$ cat config.mk
export PLATFORM = asap7
export DESIGN_NAME = board_mem_arbiter
export DESIGN_NICKNAME = d
export VERILOG_FILES = /design/src/rtl/board_pkg.sv /design/src/rtl/board_clear_seq.sv /design/src/rtl/board_mem_arbiter.sv
export SDC_FILE = /design/constraint.sdc
export NUM_CORES = 1
export LEC_CHECK = 0
export BUFFER_PORTS_ARGS = -buffer_cell BUFx2_ASAP7_75t_R
export CAP_MARGIN = 20
export CORE_UTILIZATION = 55
export CORNER = TC
export CTS_CLUSTER_DIAMETER = 5
export CTS_CLUSTER_SIZE = 30
export DETAILED_ROUTE_END_ITERATION = 12
export GPL_TIMING_DRIVEN = 0
export PLACE_DENSITY = 0.83
export SYNTH_ARGS = -nofsm -noshare
export SYNTH_HDL_FRONTEND = slang
export SYNTH_SLANG_ARGS = --single-unit
$ cat constraint.sdc
# times in ps, capacitances in fF
create_clock -name CLOCK -period 290 [get_ports CLOCK]
set_input_delay 43.5 -clock CLOCK [delete_from_list [all_inputs] [get_ports CLOCK]]
set_output_delay 43.5 -clock CLOCK [all_outputs]
set_load 0.5 [all_outputs]
$ cat src/rtl/board_pkg.sv
// Shared constants and types for the board RAM arbiter: board geometry, colour codes,
// read-return tags and clear-sequencer state encoding.
package board_pkg;

    localparam int unsigned BOARD_DIM = 26;
    localparam int unsigned CELLS     = BOARD_DIM * BOARD_DIM;
    localparam int unsigned AW        = 10;
    localparam int unsigned CW        = 3;

    localparam logic [CW-1:0] COL_BLACK   = 3'd0;
    localparam logic [CW-1:0] COL_RED     = 3'd1;
    localparam logic [CW-1:0] COL_GREEN   = 3'd2;
    localparam logic [CW-1:0] COL_YELLOW  = 3'd3;
    localparam logic [CW-1:0] COL_BLUE    = 3'd4;
    localparam logic [CW-1:0] COL_MAGENTA = 3'd5;
    localparam logic [CW-1:0] COL_CYAN    = 3'd6;
    localparam logic [CW-1:0] COL_WHITE   = 3'd7;

    typedef enum logic [1:0] {
        TAG_NONE = 2'd0,
        TAG_VID  = 2'd1,
        TAG_GAME = 2'd2
    } tag_e;

    // oor marks a read that skipped the RAM and must return colour 0
    typedef struct packed {
        tag_e tag;
        logic oor;
    } rd_tag_t;

    typedef enum logic [1:0] {
        StIdle    = 2'd0,
        StClear   = 2'd1,
        StClrDone = 2'd2
    } clr_state_e;

endpackage

$ cat src/rtl/board_clear_seq.sv
// Board clear sequencer: sweeps every cell with a latched colour, one write per granted
// cycle, then pulses clr_done for a single cycle.
module board_clear_seq
    import board_pkg::*;
(
    input  logic          CLOCK,
    input  logic          RESET,
    input  logic          clr_start,
    input  logic [CW-1:0] clr_value,
    input  logic          clr_gnt,
    output logic          clr_req,
    output logic [AW-1:0] clr_addr,
    output logic [CW-1:0] clr_val,
    output logic          clr_claim,
    output logic          clr_busy,
    output logic          clr_done
);

    localparam logic [AW-1:0] LAST_ADDR = AW'(CELLS - 1);

    clr_state_e    state_q, state_d;
    logic [AW-1:0] addr_q, addr_d;
    logic [CW-1:0] val_q, val_d;

    always_ff @(posedge CLOCK or posedge RESET) begin
        if (RESET) begin
            state_q <= StIdle;
            addr_q  <= '0;
            val_q   <= '0;
        end else begin
            state_q <= state_d;
            addr_q  <= addr_d;
            val_q   <= val_d;
        end
    end

    always_comb begin
        state_d = state_q;
        addr_d  = addr_q;
        val_d   = val_q;
        unique case (state_q)
            StIdle: begin
                if (clr_start) begin
                    state_d = StClear;
                    addr_d  = '0;
                    val_d   = clr_value;
                end
            end
            StClear: begin
                if (clr_gnt) begin
                    if (addr_q == LAST_ADDR) begin
                        state_d = StClrDone;
                    end else begin
                        addr_d = addr_q + AW'(1);
                    end
                end
            end
            StClrDone: state_d = StIdle;
            default:   state_d = StIdle;
        endcase
    end

    assign clr_req   = (state_q == StClear);
    assign clr_busy  = (state_q == StClear);
    assign clr_done  = (state_q == StClrDone);
    assign clr_addr  = addr_q;
    assign clr_val   = val_q;
    // A start pulse already outranks a game request in the cycle it arrives
    assign clr_claim = clr_busy || ((state_q == StIdle) && clr_start);

endmodule

$ cat src/rtl/board_mem_arbiter.sv
// Single-port board RAM arbiter: display reads first, then clear writes, then game
// requests; registered issue stage and a two-deep tag pipe for read returns.
module board_mem_arbiter
    import board_pkg::*;
#(
    parameter bit WR_VBLANK_ONLY = 1'b1
) (
    input  logic          CLOCK,
    input  logic          RESET,
    input  logic          vblank,
    input  logic          vid_req,
    input  logic [AW-1:0] vid_addr,
    output logic          vid_valid,
    output logic [CW-1:0] vid_data,
    input  logic          g_req,
    input  logic          g_we,
    input  logic [AW-1:0] g_addr,
    input  logic [CW-1:0] g_wdata,
    output logic          g_gnt,
    output logic          g_rvalid,
    output logic [CW-1:0] g_rdata,
    input  logic          clr_start,
    input  logic [CW-1:0] clr_value,
    output logic          clr_busy,
    output logic          clr_done,
    output logic          mem_en,
    output logic          mem_we,
    output logic [AW-1:0] mem_addr,
    output logic [CW-1:0] mem_wdata,
    input  logic [CW-1:0] mem_rdata,
    output logic [15:0]   defer_cnt
);

    localparam logic [AW-1:0] CELL_LIMIT = AW'(CELLS);

    logic          clr_req, clr_gnt, clr_claim;
    logic [AW-1:0] clr_addr;
    logic [CW-1:0] clr_val;
    logic          wr_ok, vid_in, g_in;

    logic          en_d, we_d;
    logic [AW-1:0] addr_d;
    logic [CW-1:0] wdata_d;
    rd_tag_t       tag_d, stage1_q, stage2_q;

    logic          mem_en_q, mem_we_q;
    logic [AW-1:0] mem_addr_q;
    logic [CW-1:0] mem_wdata_q;
    logic          vid_valid_q, g_rvalid_q;
    logic [CW-1:0] vid_data_q, g_rdata_q, rdata_ret;
    logic [15:0]   defer_q;

    board_clear_seq u_clear_seq (
        .CLOCK     (CLOCK),
        .RESET     (RESET),
        .clr_start (clr_start),
        .clr_value (clr_value),
        .clr_gnt   (clr_gnt),
        .clr_req   (clr_req),
        .clr_addr  (clr_addr),
        .clr_val   (clr_val),
        .clr_claim (clr_claim),
        .clr_busy  (clr_busy),
        .clr_done  (clr_done)
    );

    assign wr_ok   = !WR_VBLANK_ONLY || vblank;
    assign vid_in  = (vid_addr < CELL_LIMIT);
    assign g_in    = (g_addr < CELL_LIMIT);
    assign clr_gnt = clr_req && wr_ok && !vid_req;
    assign g_gnt   = g_req && !vid_req && !clr_claim && (!g_we || wr_ok);

    always_comb begin
        en_d    = 1'b0;
        we_d    = 1'b0;
        addr_d  = '0;
        wdata_d = '0;
        tag_d   = '{tag: TAG_NONE, oor: 1'b0};
        if (vid_req) begin
            tag_d.tag = TAG_VID;
            tag_d.oor = !vid_in;
            en_d      = vid_in;
            addr_d    = vid_in ? vid_addr : '0;
        end else if (clr_gnt) begin
            en_d    = 1'b1;
            we_d    = 1'b1;
            addr_d  = clr_addr;
            wdata_d = clr_val;
        end else if (g_gnt) begin
            // Out-of-range writes are acknowledged but never reach the RAM
            en_d   = g_in;
            we_d   = g_we && g_in;
            addr_d = g_in ? g_addr : '0;
            if (g_we) begin
                wdata_d = g_in ? g_wdata : '0;
            end else begin
                tag_d.tag = TAG_GAME;
                tag_d.oor = !g_in;
            end
        end
    end

    assign rdata_ret = stage2_q.oor ? '0 : mem_rdata;

    always_ff @(posedge CLOCK or posedge RESET) begin
        if (RESET) begin
            mem_en_q    <= 1'b0;
            mem_we_q    <= 1'b0;
            mem_addr_q  <= '0;
            mem_wdata_q <= '0;
            stage1_q    <= '{tag: TAG_NONE, oor: 1'b0};
            stage2_q    <= '{tag: TAG_NONE, oor: 1'b0};
            vid_valid_q <= 1'b0;
            vid_data_q  <= '0;
            g_rvalid_q  <= 1'b0;
            g_rdata_q   <= '0;
            defer_q     <= '0;
        end else begin
            mem_en_q    <= en_d;
            mem_we_q    <= we_d;
            mem_addr_q  <= addr_d;
            mem_wdata_q <= wdata_d;
            stage1_q    <= tag_d;
            stage2_q    <= stage1_q;
            vid_valid_q <= (stage2_q.tag == TAG_VID);
            g_rvalid_q  <= (stage2_q.tag == TAG_GAME);
            if (stage2_q.tag == TAG_VID) begin
                vid_data_q <= rdata_ret;
            end
            if (stage2_q.tag == TAG_GAME) begin
                g_rdata_q <= rdata_ret;
            end
            if (g_req && !g_gnt && (defer_q != 16'hFFFF)) begin
                defer_q <= defer_q + 16'd1;
            end
        end
    end

    assign mem_en    = mem_en_q;
    assign mem_we    = mem_we_q;
    assign mem_addr  = mem_addr_q;
    assign mem_wdata = mem_wdata_q;
    assign vid_valid = vid_valid_q;
    assign vid_data  = vid_data_q;
    assign g_rvalid  = g_rvalid_q;
    assign g_rdata   = g_rdata_q;
    assign defer_cnt = defer_q;

endmodule

* After elaboration in Yosys (flattened, before gate mapping)
Cells that the tools add are included.
Word-level totals: bits in registers 60, bits in latches 0, RAM bits 0, memory bits (read-only) 0, input port bits 36, output and inout bits 42, logic and storage cells 81, memories kept 0
Cells by class: $add $sub $neg 2, multiply operators 0, div/mod/pow operators 0, $lt $le $gt $ge 2, eq/ne operators 10, shifts and indexed selects 0, muxes and demuxes 29, bitwise gates (word level) 0, reduce and logical (&&, ||, !) cells 22
Operators by type and width (number):
- 10-bit two-way mux | 8
- 3-bit two-way mux | 10
- 10-bit less-than comparator (second input constant) | 2
- 10-bit case mux with 2 select lines | 1
- 16-bit by 1-bit adder with 16-bit output (second input constant) | 1
- 16-bit inequality test (second input constant) | 1
- 10-bit by 1-bit adder with 10-bit output (second input constant) | 1
- 10-bit == test (second input constant) | 1
- 1-bit logical AND | 9
- 1-bit zero test | 6
- 1-bit two-way mux | 6
- 2-bit two-way mux | 3
- 2-bit by 1-bit == test with 1-bit output (second input constant) | 2
- 2-bit == test (second input constant) | 2
- 2-bit by 1-bit inequality test with 1-bit output (second input constant) | 2
- 2-bit inequality test (second input constant) | 2
- 2-bit case mux with 2 select lines | 1
- 4-bit AND reduction | 1
- 3-bit AND reduction | 1
- 2-bit zero test | 1
- 1-bit logical OR | 2
- 2-bit AND reduction | 1
- 2-bit nonzero test | 1

* Logic depth before layout (Yosys ltp)
Gate-level depths: netlist of run 1.
depth in word-level cells 9, gate-level depth with buffers 6, mapped depth without buffers 6

* By module
From an unflattened synthesis of run 1, not the netlist that was laid out.
Unflattened totals: cell total of the unflattened synthesis 297, area, all modules 43.186 µm²
Modules (own cells, without submodules):
- board_mem_arbiter | instances 1, cells an instance 203, area an instance 30.603 µm², seq. area each 17.059 µm²
- board_clear_seq | instances 1, cells an instance 94, area an instance 12.583 µm², seq. area each 5.686 µm²

* Worst setup path after synthesis of run 1
OpenSTA, ideal clock, no wires.
kind reg2reg, start point register defer_q[5] (netlist: defer_cnt[5]), end point register defer_q[13] (netlist: defer_cnt[13]), arrival time 237.4 ps, setup slack 27.5 ps, stages on the path, launching flop included 7, period minus slack after synthesis 262.5 ps, cells stage by stage DFFASRHQNx1 > OR5x1 > NOR2x1 > AO221x1 > BUFx6f > OR3x1 > XNOR2x1
On the way: cells in the longest elaborated chain, start to end 2
RTL lines:
- start, declared | RTL line board_mem_arbiter.sv:51 | logic [15:0] defer_q;
- start signal, assigned | RTL line board_mem_arbiter.sv:134 | defer_q <= defer_q + 16'd1;
- branches (longest 2 deep; another with 16-bit by 1-bit adder with 16-bit output)
Parallel ways; which one is timed is not known. A chain may end at the register's enable or synchronous reset.

* Worst setup path in the final report of run 1
start point register defer_q[5] (netlist: defer_cnt[5]), end point register defer_q[2] (netlist: defer_cnt[2])
On the way: cells in the longest elaborated chain, start to end 2
RTL lines:
- 16-bit inequality test | RTL line board_mem_arbiter.sv:133 | if (g_req && !g_gnt && (defer_q != 16'hFFFF)) begin
- 1-bit logical AND | RTL line board_mem_arbiter.sv:133
No other way between the ends.

==> results of run 1 <==
## path summary, 6_finish.rpt
| kind | start | endpoint | cells after the start |
|---|---|---|---|
| max in group asynchronous | RESET | u_clear_seq.clr_addr[8]$_DFFE_PP0P_ | 3 |
| max reg2reg | defer_cnt[5]$_DFFE_PP0P_ | defer_cnt[2]$_DFFE_PP0P_ | 6 |
| min | RESET | vid_data[0]$_DFFE_PP0P_ | 2 |
| max | defer_cnt[5]$_DFFE_PP0P_ | defer_cnt[2]$_DFFE_PP0P_ | 6 |
| min reg2reg | stage1_q[2]$_DFF_PP0_ | stage2_q[2]$_DFF_PP0_ | 1 |
| min in group CLOCK | g_addr[2] | mem_addr[2]$_DFF_PP0_ | 2 |
## metrics by stage
stage                     std cells  hold WS, ps  power (mW)  setup WS, ps
after global placement          485        46.89      0.5736         13.37
final                           519        4.021      0.7627         8.184
after detailed placement        486        46.97      0.5794         13.27
after floorplan                 344        33.12      0.5073         27.51
after CTS                       510       0.9565      0.7606         2.423
after global routing            519       0.5240      0.7879        0.5233
## layout make-up
class / count / area share, %
clock inverter: 3 / 0.5216
buffer: 7 / 1.069
inverter: 66 / 5.269
sequential: 60 / 40.69
clock buffer: 13 / 2.582
tie: 60 / 4.695
tap: 64 / 3.339
multi-input combinational: 151 / 28.90
timing repair buffer: 95 / 12.94
## power by group
| group | internal [mW] | switching (mW) |
|---|---|---|
| logic | 0.135 | 0.109 |
| clock network | 0.0914 | 0.0926 |
| registers | 0.281 | 0.0539 |
## cell families (layout without fill, tap and decap cells)
kind of cell    after synthesis  in the layout
xor+xnor                     13             13
other cells                   1             60
simple gates                 86             86
buf+inv                      73            184
compound gates               52             52
flops                        60             60
## sequential cells by signal, summed over array words and instances (netlist names)
register and count:
defer_cnt 16, g_rdata 3, g_rvalid 1, mem_addr 10, mem_en 1, mem_wdata 3
mem_we 1, stage1_q 3, stage2_q 3, u_clear_seq.clr_addr 10, u_clear_seq.clr_val 3, u_clear_seq.state_q 2
vid_data 3, vid_valid 1
## layer usage
layer	track usage, %	share of wire [%]	up-vias
M1	-	-	1203
M2	18.22	33	1686
M3	16.53	47	225
M4	2.602	12	64
M5	5.926	8.4	2
M6	0	0	0
M7	0	0	-
## worst reg2reg max path: stages, from the launching register on
cell,delay [ps]
DFFASRHQNx1,80
OR5x1,60
NOR2x1,13
AO221x1,33
BUFx6f,26
OR3x1,27
XNOR2x1,23
## cell usage after synthesis, types with 6 or more instances
library cell / number / area share, %
AO221x1: 7 / 2.4
NAND2x1: 6 / 1.2
XNOR2x2: 8 / 3.0
DFFASRHQNx1: 60 / 54
AO21x1: 18 / 3.7
AND4x1: 6 / 1.4
INVx1: 64 / 6.6
AND3x1: 6 / 1.2
NOR2x1: 17 / 3.5
OR4x1: 7 / 1.7
AND2x2: 18 / 3.7
OAI21x1: 7 / 1.9
OR3x1: 16 / 3.3
## timing repair
action,4_1_cts,5_1_grt
hold endpoints to repair,7,6
pin swaps,0,1
setup buffers,1,3
gates resized for setup,1,1
hold buffers,7,6
endpoints found under the setup margin,1,1
==> impl_metrics.tcl, run 1 <==
set metrics [dict create \
    outcome "finished, final reports clean" \
    register_area_um2 22.74 \
    multi_input_area_um2 16.15 \
    route.m3.wl_um 378 \
    hold_viol_final 0 \
    synth_compound_area_share_pct 14.10 \
    maxCapViolations 0 \
    grt_pass1_wl_um 1271 \
    crit_path_end_kind "flop" \
    fmax_mhz 3548 \
    synthArstFlopShare_pct 100.0 \
    fin_tns_setup_ps 0 \
    drv_slew 0 \
    vias 3180 \
    crit_slowest_cell "DFFASRHQNx1" \
    grt_pass1_vias 2922 \
    drive_gt1_share_pct 35.60 \
    rsz0062_at_grt "false" \
    synth-adder-area-share_pct 0 \
    synthXorXnorAreaFrac_pct 5.089 \
    viasPerCell 6.127 \
    cp_top_family "simple AND/OR/NAND/NOR gates" \
    clock-sinks 60 \
    clock_skew_ps 5.881 \
    crit_required_ps 333 \
    critPathBufInv 1 \
    ys_types 29 \
    wl_per_cell_um 1.541 \
    seq_area_frac_synth_pct 53.65 \
    cts_buffers 9 \
    min_path_type "in -> async" \
    utilization_pct 73.96 \
    dp_hpwl_um 615.8 \
    drt-pass1-iter-count 6 \
    rows 32 \
    grt-ovfl-total 0 \
    crit_path_start_kind "flop" \
    area_growth_pct 31.84 \
    fill_cells 406 \
    netlist_area_um2 42.40 \
    insertion_delay_ps 62 \
    wl_m2_um 262 \
    fin_crit_sh_pct 97.18 \
    synth_warnings 1 \
    critPathMaxStageDelay_ps 80 \
    num_antenna_cells 0 \
    netlist_instances 285 \
    critPathMaxFanout 10 \
    grt_use_total_pct 8.690 \
    cellPowerDensity_nw_per_um2 13640 \
    ys_ff_latch 60 \
    tightest_slew_ps 125.3 \
    final_common_cell "BUFx2" \
    port-buffer-count 77 \
    fp.dieW_um 10.78 \
    ir_drop_v 0.003182 \
    synth-simple-area-share_pct 18.78 \
    place.gp.congestion 0.5694 \
    die_h_um 10.78 \
    ant_nets 0 \
    pin_count 78 \
    cts_max_path_buffers 2 \
    slew_headroom_pct 60.83 \
    syn_avg_cell_area_um2 0.1488 \
    path_clk_slew_ps 33 \
    cts_tree "done" \
    fin_crit_ps 281.8 \
    dieArea_um2 116.2 \
    start_util_pct 56.10 \
    grt_max_degree 34 \
    post_dp_cell_area_um2 52.79 \
    final_cell_mix "BUFx2 (104), INVx1 (62), DFFASRHQNx1 (60), TIEHIx1 (60)" \
    path_class "reg -> reg" \
    drt_iter0_markers 66 \
    drcViolationCount 0 \
    fin_area_um2 55.90 \
    core_area_um2 75.58 \
    leakage_nw 37.74 \
    synth_comb_area_leader "simple AND/OR/NAND/NOR gates" \
    r2r_setup_slack_ps 8 \
    htree_levels 3 \
    wl_um 800 \
    worstPathArrival_ps 325 \
    setup_viol 0 \
    synth_ff_type "DFFASRHQNx1" \
    clock-root-buffer "BUFx2" \
    num-nets-final 486 \
    path_cells "OR5x1 > NOR2x1 > AO221x1 > BUFx6f > OR3x1 > XNOR2x1" \
    dr_wl_m4_um 93 \
]
Power figures use the tool's default switching activity.
==> run 2, diff against run 1 <==
--- a/config.mk
+++ b/config.mk
@@ -7,6 +7,7 @@
 export LEC_CHECK = 0
 export BUFFER_PORTS_ARGS = -buffer_cell BUFx2_ASAP7_75t_R
 export CAP_MARGIN = 20
+export CORE_ASPECT_RATIO = 2
 export CORE_UTILIZATION = 55
 export CORNER = TC
 export CTS_CLUSTER_DIAMETER = 5
==> run 2 against run 1 <==
- largest power group unchanged
- largest cell class unchanged
- wire length rose by 7.4%
- combinational power up 2%
- power down 0.41%
- sequential share of layout area rose by 0.14 points
- critical endpoint is now u_clear_seq.clr_addr[6]$_DFFE_PP0P_
==> impl_metrics.tcl, run 2 (same netlist as run 1, synthesis figures left out) <==
set metrics [dict create \
    outcome "finished, final reports clean" \
    path_cells "INVx1 > OR3x1 > BUFx2 > AOI211x1 > NAND3x1 > AND3x1" \
    finalNonFillerCells 533 \
    setup_viol 0 \
    fp.dieW_um 8.208 \
    cts_tree "done" \
    clock_skew_ps 3.535 \
    tightest_slew_ps 132.2 \
    fmax_mhz 3547 \
    grt_busiest_layer "M3" \
    place.gp.congestion 0.5792 \
    fin_area_um2 55.71 \
    worstPathArrival_ps 324 \
    drt_iter0_markers 41 \
    pin_count 78 \
    insertion_delay_ps 61 \
    fill_cells 392 \
    p_sw_share_pct 32.64 \
    ir_drop_v 0.003560 \
    critPathMaxStageDelay_ps 77 \
    viasPerCell 5.792 \
    drv_slew 0 \
    cts_max_path_buffers 2 \
    cts_buffers 9 \
    path_class "reg -> reg" \
    crit_path_start_kind "flop" \
    p_int_mw 0.5116 \
    drt-pass1-iter-count 4 \
    ant_nets 0 \
    leakage_nw 36.66 \
    p_sw_mw 0.2480 \
    critPathMaxFanout 10 \
    crit_slowest_cell "DFFASRHQNx1" \
    die_h_um 14.42 \
    num_antenna_cells 0 \
    hold_viol_final 0 \
    maxCapViolations 0 \
    post_dp_cell_area_um2 53.55 \
    largest_reg_flops 16 \
    grt_pass1_vias 3009 \
    slew_headroom_pct 58.67 \
    dieArea_um2 118.3 \
    fin_crit_ps 281.9 \
    crit_path_end_kind "flop" \
    num-nets-final 475 \
    clock-sinks 60 \
    htree_levels 3 \
    rows 45 \
    clock-root-buffer "BUFx4" \
    power_mw 0.7596 \
    final_cell_mix "BUFx2 (86), INVx1 (63), DFFASRHQNx1 (60), TIEHIx1 (60)" \
    final_common_cell "BUFx2" \
    dp_hpwl_um 711.6 \
    path_clk_slew_ps 19 \
    vias 3087 \
    drive_gt1_share_pct 33.63 \
    drcViolationCount 0 \
    cellPowerDensity_nw_per_um2 13630 \
    fin_tns_setup_ps 0 \
    rsz0062_at_grt "false" \
    grt_pass1_wl_um 1387 \
    grt_use_total_pct 9.412 \
    min_path_type "in -> reg" \
    grtUsagem3_pct 21.36 \
    crit_required_ps 332 \
    wl_per_cell_um 1.612 \
    clkPwrFrac_pct 23.0 \
    core_area_um2 74.80 \
    wl_um 859 \
    post-place-cells 512 \
    start_util_pct 56.69 \
    area_growth_pct 31.40 \
    fin_crit_sh_pct 97.22 \
    grt_util_m2_pct 16.12 \
    grt_max_degree 33 \
    port-buffer-count 77 \
    p_comb_share_pct 32.9 \
    power_frac_seq_pct 44.0 \
    gr-usage-m4_pct 3.731 \
    grt-ovfl-total 0 \
]
run 2: per-stage QoR:
stage / hold WS, ps / setup slack, ps / util [%]
finish: 4.176 / 8.060 / 74.48
global route: 0.7203 / 0.3900 / 74.48
CTS: 3.009 / 4.991 / 74.02
detailed placement: 48.03 / 4.804 / 71.60
global placement: 46.88 / 8.668 / 71.15
floorplan: 33.12 / 27.51 / -
run 2: worst paths after layout:
path / from / to / slack, ps / depth (start not counted)
worst min-delay path: clr_value[2] / u_clear_seq.clr_val[2]$_DFFE_PP0P_ / 4 / 2
worst max register to register: u_clear_seq.state_q[0]$_DFFE_PP0P_ / u_clear_seq.clr_addr[6]$_DFFE_PP0P_ / 8 / 6
max in group asynchronous: RESET / stage1_q[1]$_DFF_PP0_ / 196 / 3
worst max-delay path: u_clear_seq.state_q[0]$_DFFE_PP0P_ / u_clear_seq.clr_addr[6]$_DFFE_PP0P_ / 8 / 6
worst min register to register: stage1_q[1]$_DFF_PP0_ / stage2_q[1]$_DFF_PP0_ / 45 / 1
min in group asynchronous: RESET / u_clear_seq.clr_val[2]$_DFFE_PP0P_ / 9 / 2
run 2: power by group through the flow:
stage	logic, mW	clock network, mW	registers (mW)
floorplan	0.174	0	0.334
global placement	0.235	0	0.341
detailed placement	0.241	0	0.342
CTS	0.243	0.176	0.336
global route	0.263	0.183	0.339
finish	0.250	0.175	0.334
run 2: per-layer routing:
layer  routed length (um)  vias to the layer above
M1                      -                     1180
M2                    238                     1637
M3                    492                      212
M4                     76                       56
M5                     50                        2
M6                      0                        0
M7                      0                        -
run 2: worst max-delay path: cells and delay by family, from the launching register on:
| family | cells | cell delay [ps] |
|---|---|---|
| AND/OR/NAND/NOR | 3 | 87 |
| AO/OA/AOI/OAI | 1 | 39 |
| flip-flops | 1 | 77 |
| buffers and inverters | 2 | 59 |
run 2: timing repair:
action                     4_1_cts  5_1_grt
pin swaps                        0        2
hold endpoints to repair         1        0
resized for setup                1        0
setup buffers                    1        4
setup endpoints to repair        1        7
hold buffers                     1        0
run 2: cell type report:
cell class                      instances  area [um2]  share of cell area (%)
Timing Repair Buffer                   84       6.444                   11.57
Sequential cell                        60       22.74                   40.83
Clock buffer                           14       1.516                   2.722
Buffer                                  7      0.5978                   1.073
Tap cell                               90       2.624                   4.711
Tie cell                               60       2.624                   4.711
Inverter                               66       2.931                   5.260
Clock inverter                          1     0.07290                  0.1309
Multi-Input combinational cell        151       16.15                   29.00
==> run 3, diff against run 2 <==
--- a/config.mk
+++ b/config.mk
@@ -15,6 +15,7 @@
 export DETAILED_ROUTE_END_ITERATION = 12
 export GPL_TIMING_DRIVEN = 0
 export PLACE_DENSITY = 0.83
+export SETUP_SLACK_MARGIN = 40.0
 export SYNTH_ARGS = -nofsm -noshare
 export SYNTH_HDL_FRONTEND = slang
 export SYNTH_SLANG_ARGS = --single-unit
==> run 3 against run 2 <==
- combinational power rose by 22%
- register-to-register slack improved by 16 ps
- sequential share of layout area fell by 2.7 points
- design area rose by 7.2%
- sequential cell count did not move
- maximum frequency rose by 6.1%
- clock skew rose by 0.28 ps
- critical path depth did not move
- wire length rose by 9.9%
- global-route usage rose by 0.73 points
- largest cell class unchanged
==> impl_metrics.tcl, run 3 (same netlist as run 1, synthesis figures left out) <==
set metrics [dict create \
    ir_drop_v 0.003628 \
    hp-start "clr_value[2]" \
    fp.dieW_um 8.208 \
    num-nets-final 504 \
    insertion_delay_ps 61 \
    grt_pass1_vias 3304 \
    grt_max_degree 34 \
    wl_per_cell_um 1.677 \
    htree_levels 3 \
    area_growth_pct 40.82 \
    hold_depth 2 \
    grt_pass1_wl_um 1507 \
    path_class "reg -> reg" \
    finalNonFillerCells 563 \
    rsz0062_at_grt "true" \
    rr_worst_depth 6 \
    fin_crit_ps 265.6 \
    path_clk_slew_ps 20 \
    largest_reg_flops 16 \
    drt_iter0_markers 86 \
    fin_crit_sh_pct 91.60 \
    final_cell_mix "BUFx2 (78), INVx1 (61), DFFASRHQNx1 (60), TIEHIx1 (60), BUFx3 (33)" \
    grt-ovfl-total 0 \
    dieArea_um2 118.3 \
    fin_tns_setup_ps 0 \
    fmax_mhz 3764 \
    cts_max_path_buffers 2 \
    setup_viol 0 \
    pin_count 78 \
    r2r_start "defer_cnt[10]$_DFFE_PP0P_" \
    worstPathArrival_ps 308 \
    cts_buffers 9 \
    wl_um 944 \
    port-buffer-count 77 \
    vias 3334 \
    drive_gt1_share_pct 40.38 \
    r2r_setup_slack_ps 24 \
    crit_path_start_kind "flop" \
    die_h_um 14.42 \
    viasPerCell 5.922 \
    final_common_cell "BUFx2" \
    min_to "u_clear_seq.clr_val[2]$_DFFE_PP0P_" \
    slew_headroom_pct 60.08 \
    core_area_um2 74.80 \
    tightest_slew_ps 127.7 \
    clock-root-buffer "BUFx4" \
    ant_nets 0 \
    rows 45 \
    maxCapViolations 0 \
    min_path_type "in -> reg" \
    r2r-end "defer_cnt[4]$_DFFE_PP0P_" \
    clock-sinks 60 \
    outcome "finished, final reports clean" \
    dp_hpwl_um 715.1 \
    fill_cells 351 \
    critPathMaxFanout 8 \
    cellPowerDensity_nw_per_um2 13970 \
    place.gp.congestion 0.5682 \
    hold_viol_final 0 \
    crit_path_end_kind "flop" \
    drcViolationCount 0 \
    grt_use_total_pct 10.14 \
    drt-pass1-iter-count 4 \
    crit_start "defer_cnt[10]$_DFFE_PP0P_" \
    drv_slew 0 \
    crit_required_ps 332 \
    post-place-cells 512 \
    cts_tree "done" \
    clock_skew_ps 3.816 \
    leakage_nw 44.60 \
    start_util_pct 56.69 \
    num_antenna_cells 0 \
]
## run 3: worst max-delay path by stage
stage | end | depth (start not counted)
2_1_floorplan | defer_cnt[13]$_DFFE_PP0P_ | 6
3_5_place_dp | defer_cnt[13]$_DFFE_PP0P_ | 6
3_3_place_gp | defer_cnt[13]$_DFFE_PP0P_ | 6
4_1_cts | g_gnt | 5
6_report | defer_cnt[4]$_DFFE_PP0P_ | 6
5_1_grt | g_gnt | 5
## run 3: critical path, cell delays in order (launching register included)
cell and delay [ps]:
DFFASRHQNx1 70, OR4x1 53, NOR2x1 19, AO221x1 33, BUFx6f 25, OR3x1 23, XNOR2x1 23
## run 3: what timing repair did
item                                    4_1_cts  5_1_grt
endpoints found under the setup margin       38       34
hold endpoints to repair                      1        0
setup buffers                                25        8
pin swaps                                    23       14
gates cloned                                  0        1
hold buffers                                  1        0
gates resized for setup                      19       13
## run 3: layer usage
| metal | routed length, um | GRT usage, % | share of wire [%] |
|---|---|---|---|
| M7 | 0 | 0 | 0 |
| M6 | 0 | 0 | 0 |
| M5 | 46 | 4.456 | 4.9 |
| M4 | 101 | 3.731 | 11 |
| M3 | 545 | 23.79 | 58 |
| M2 | 250 | 17.05 | 26 |
## run 3: layout make-up
| cell class | instances | area [um2] | area share (%) |
|---|---|---|---|
| sequential | 60 | 22.74 | 38.10 |
| buffer | 7 | 0.8894 | 1.490 |
| tap | 90 | 2.624 | 4.396 |
| clock inverter | 2 | 0.1604 | 0.2686 |
| clock buffer | 14 | 1.750 | 2.930 |
| inverter | 66 | 2.974 | 4.982 |
| multi-input combinational | 151 | 16.58 | 27.77 |
| timing repair buffer | 113 | 9.360 | 15.68 |
| tie | 60 | 2.624 | 4.396 |
## run 3: stage by stage
stage	hold WS (ps)	util, %	setup slack (ps)	total power [mW]	area, um2
after floorplan	33.12	-	30.20	0.5077	45.01
after global placement	46.92	71.19	15.94	0.5755	53.25
after detailed placement	46.97	71.64	13.35	0.5820	53.58
after CTS	2.937	78.05	26.77	0.8133	58.38
after global routing	0.09347	79.82	18.47	0.8612	59.71
final	3.896	79.82	24.36	0.8340	59.71
## run 3: where the power goes
| group | switching (mW) | total, mW | internal, mW | leakage, nW |
|---|---|---|---|---|
| clock | 0.0879 | 0.201 | 0.113 | 2.41 |
| combinational | 0.133 | 0.305 | 0.171 | 32.0 |
| sequential | 0.0461 | 0.328 | 0.282 | 10.2 |
| total | 0.267 | 0.834 | 0.567 | 44.6 |
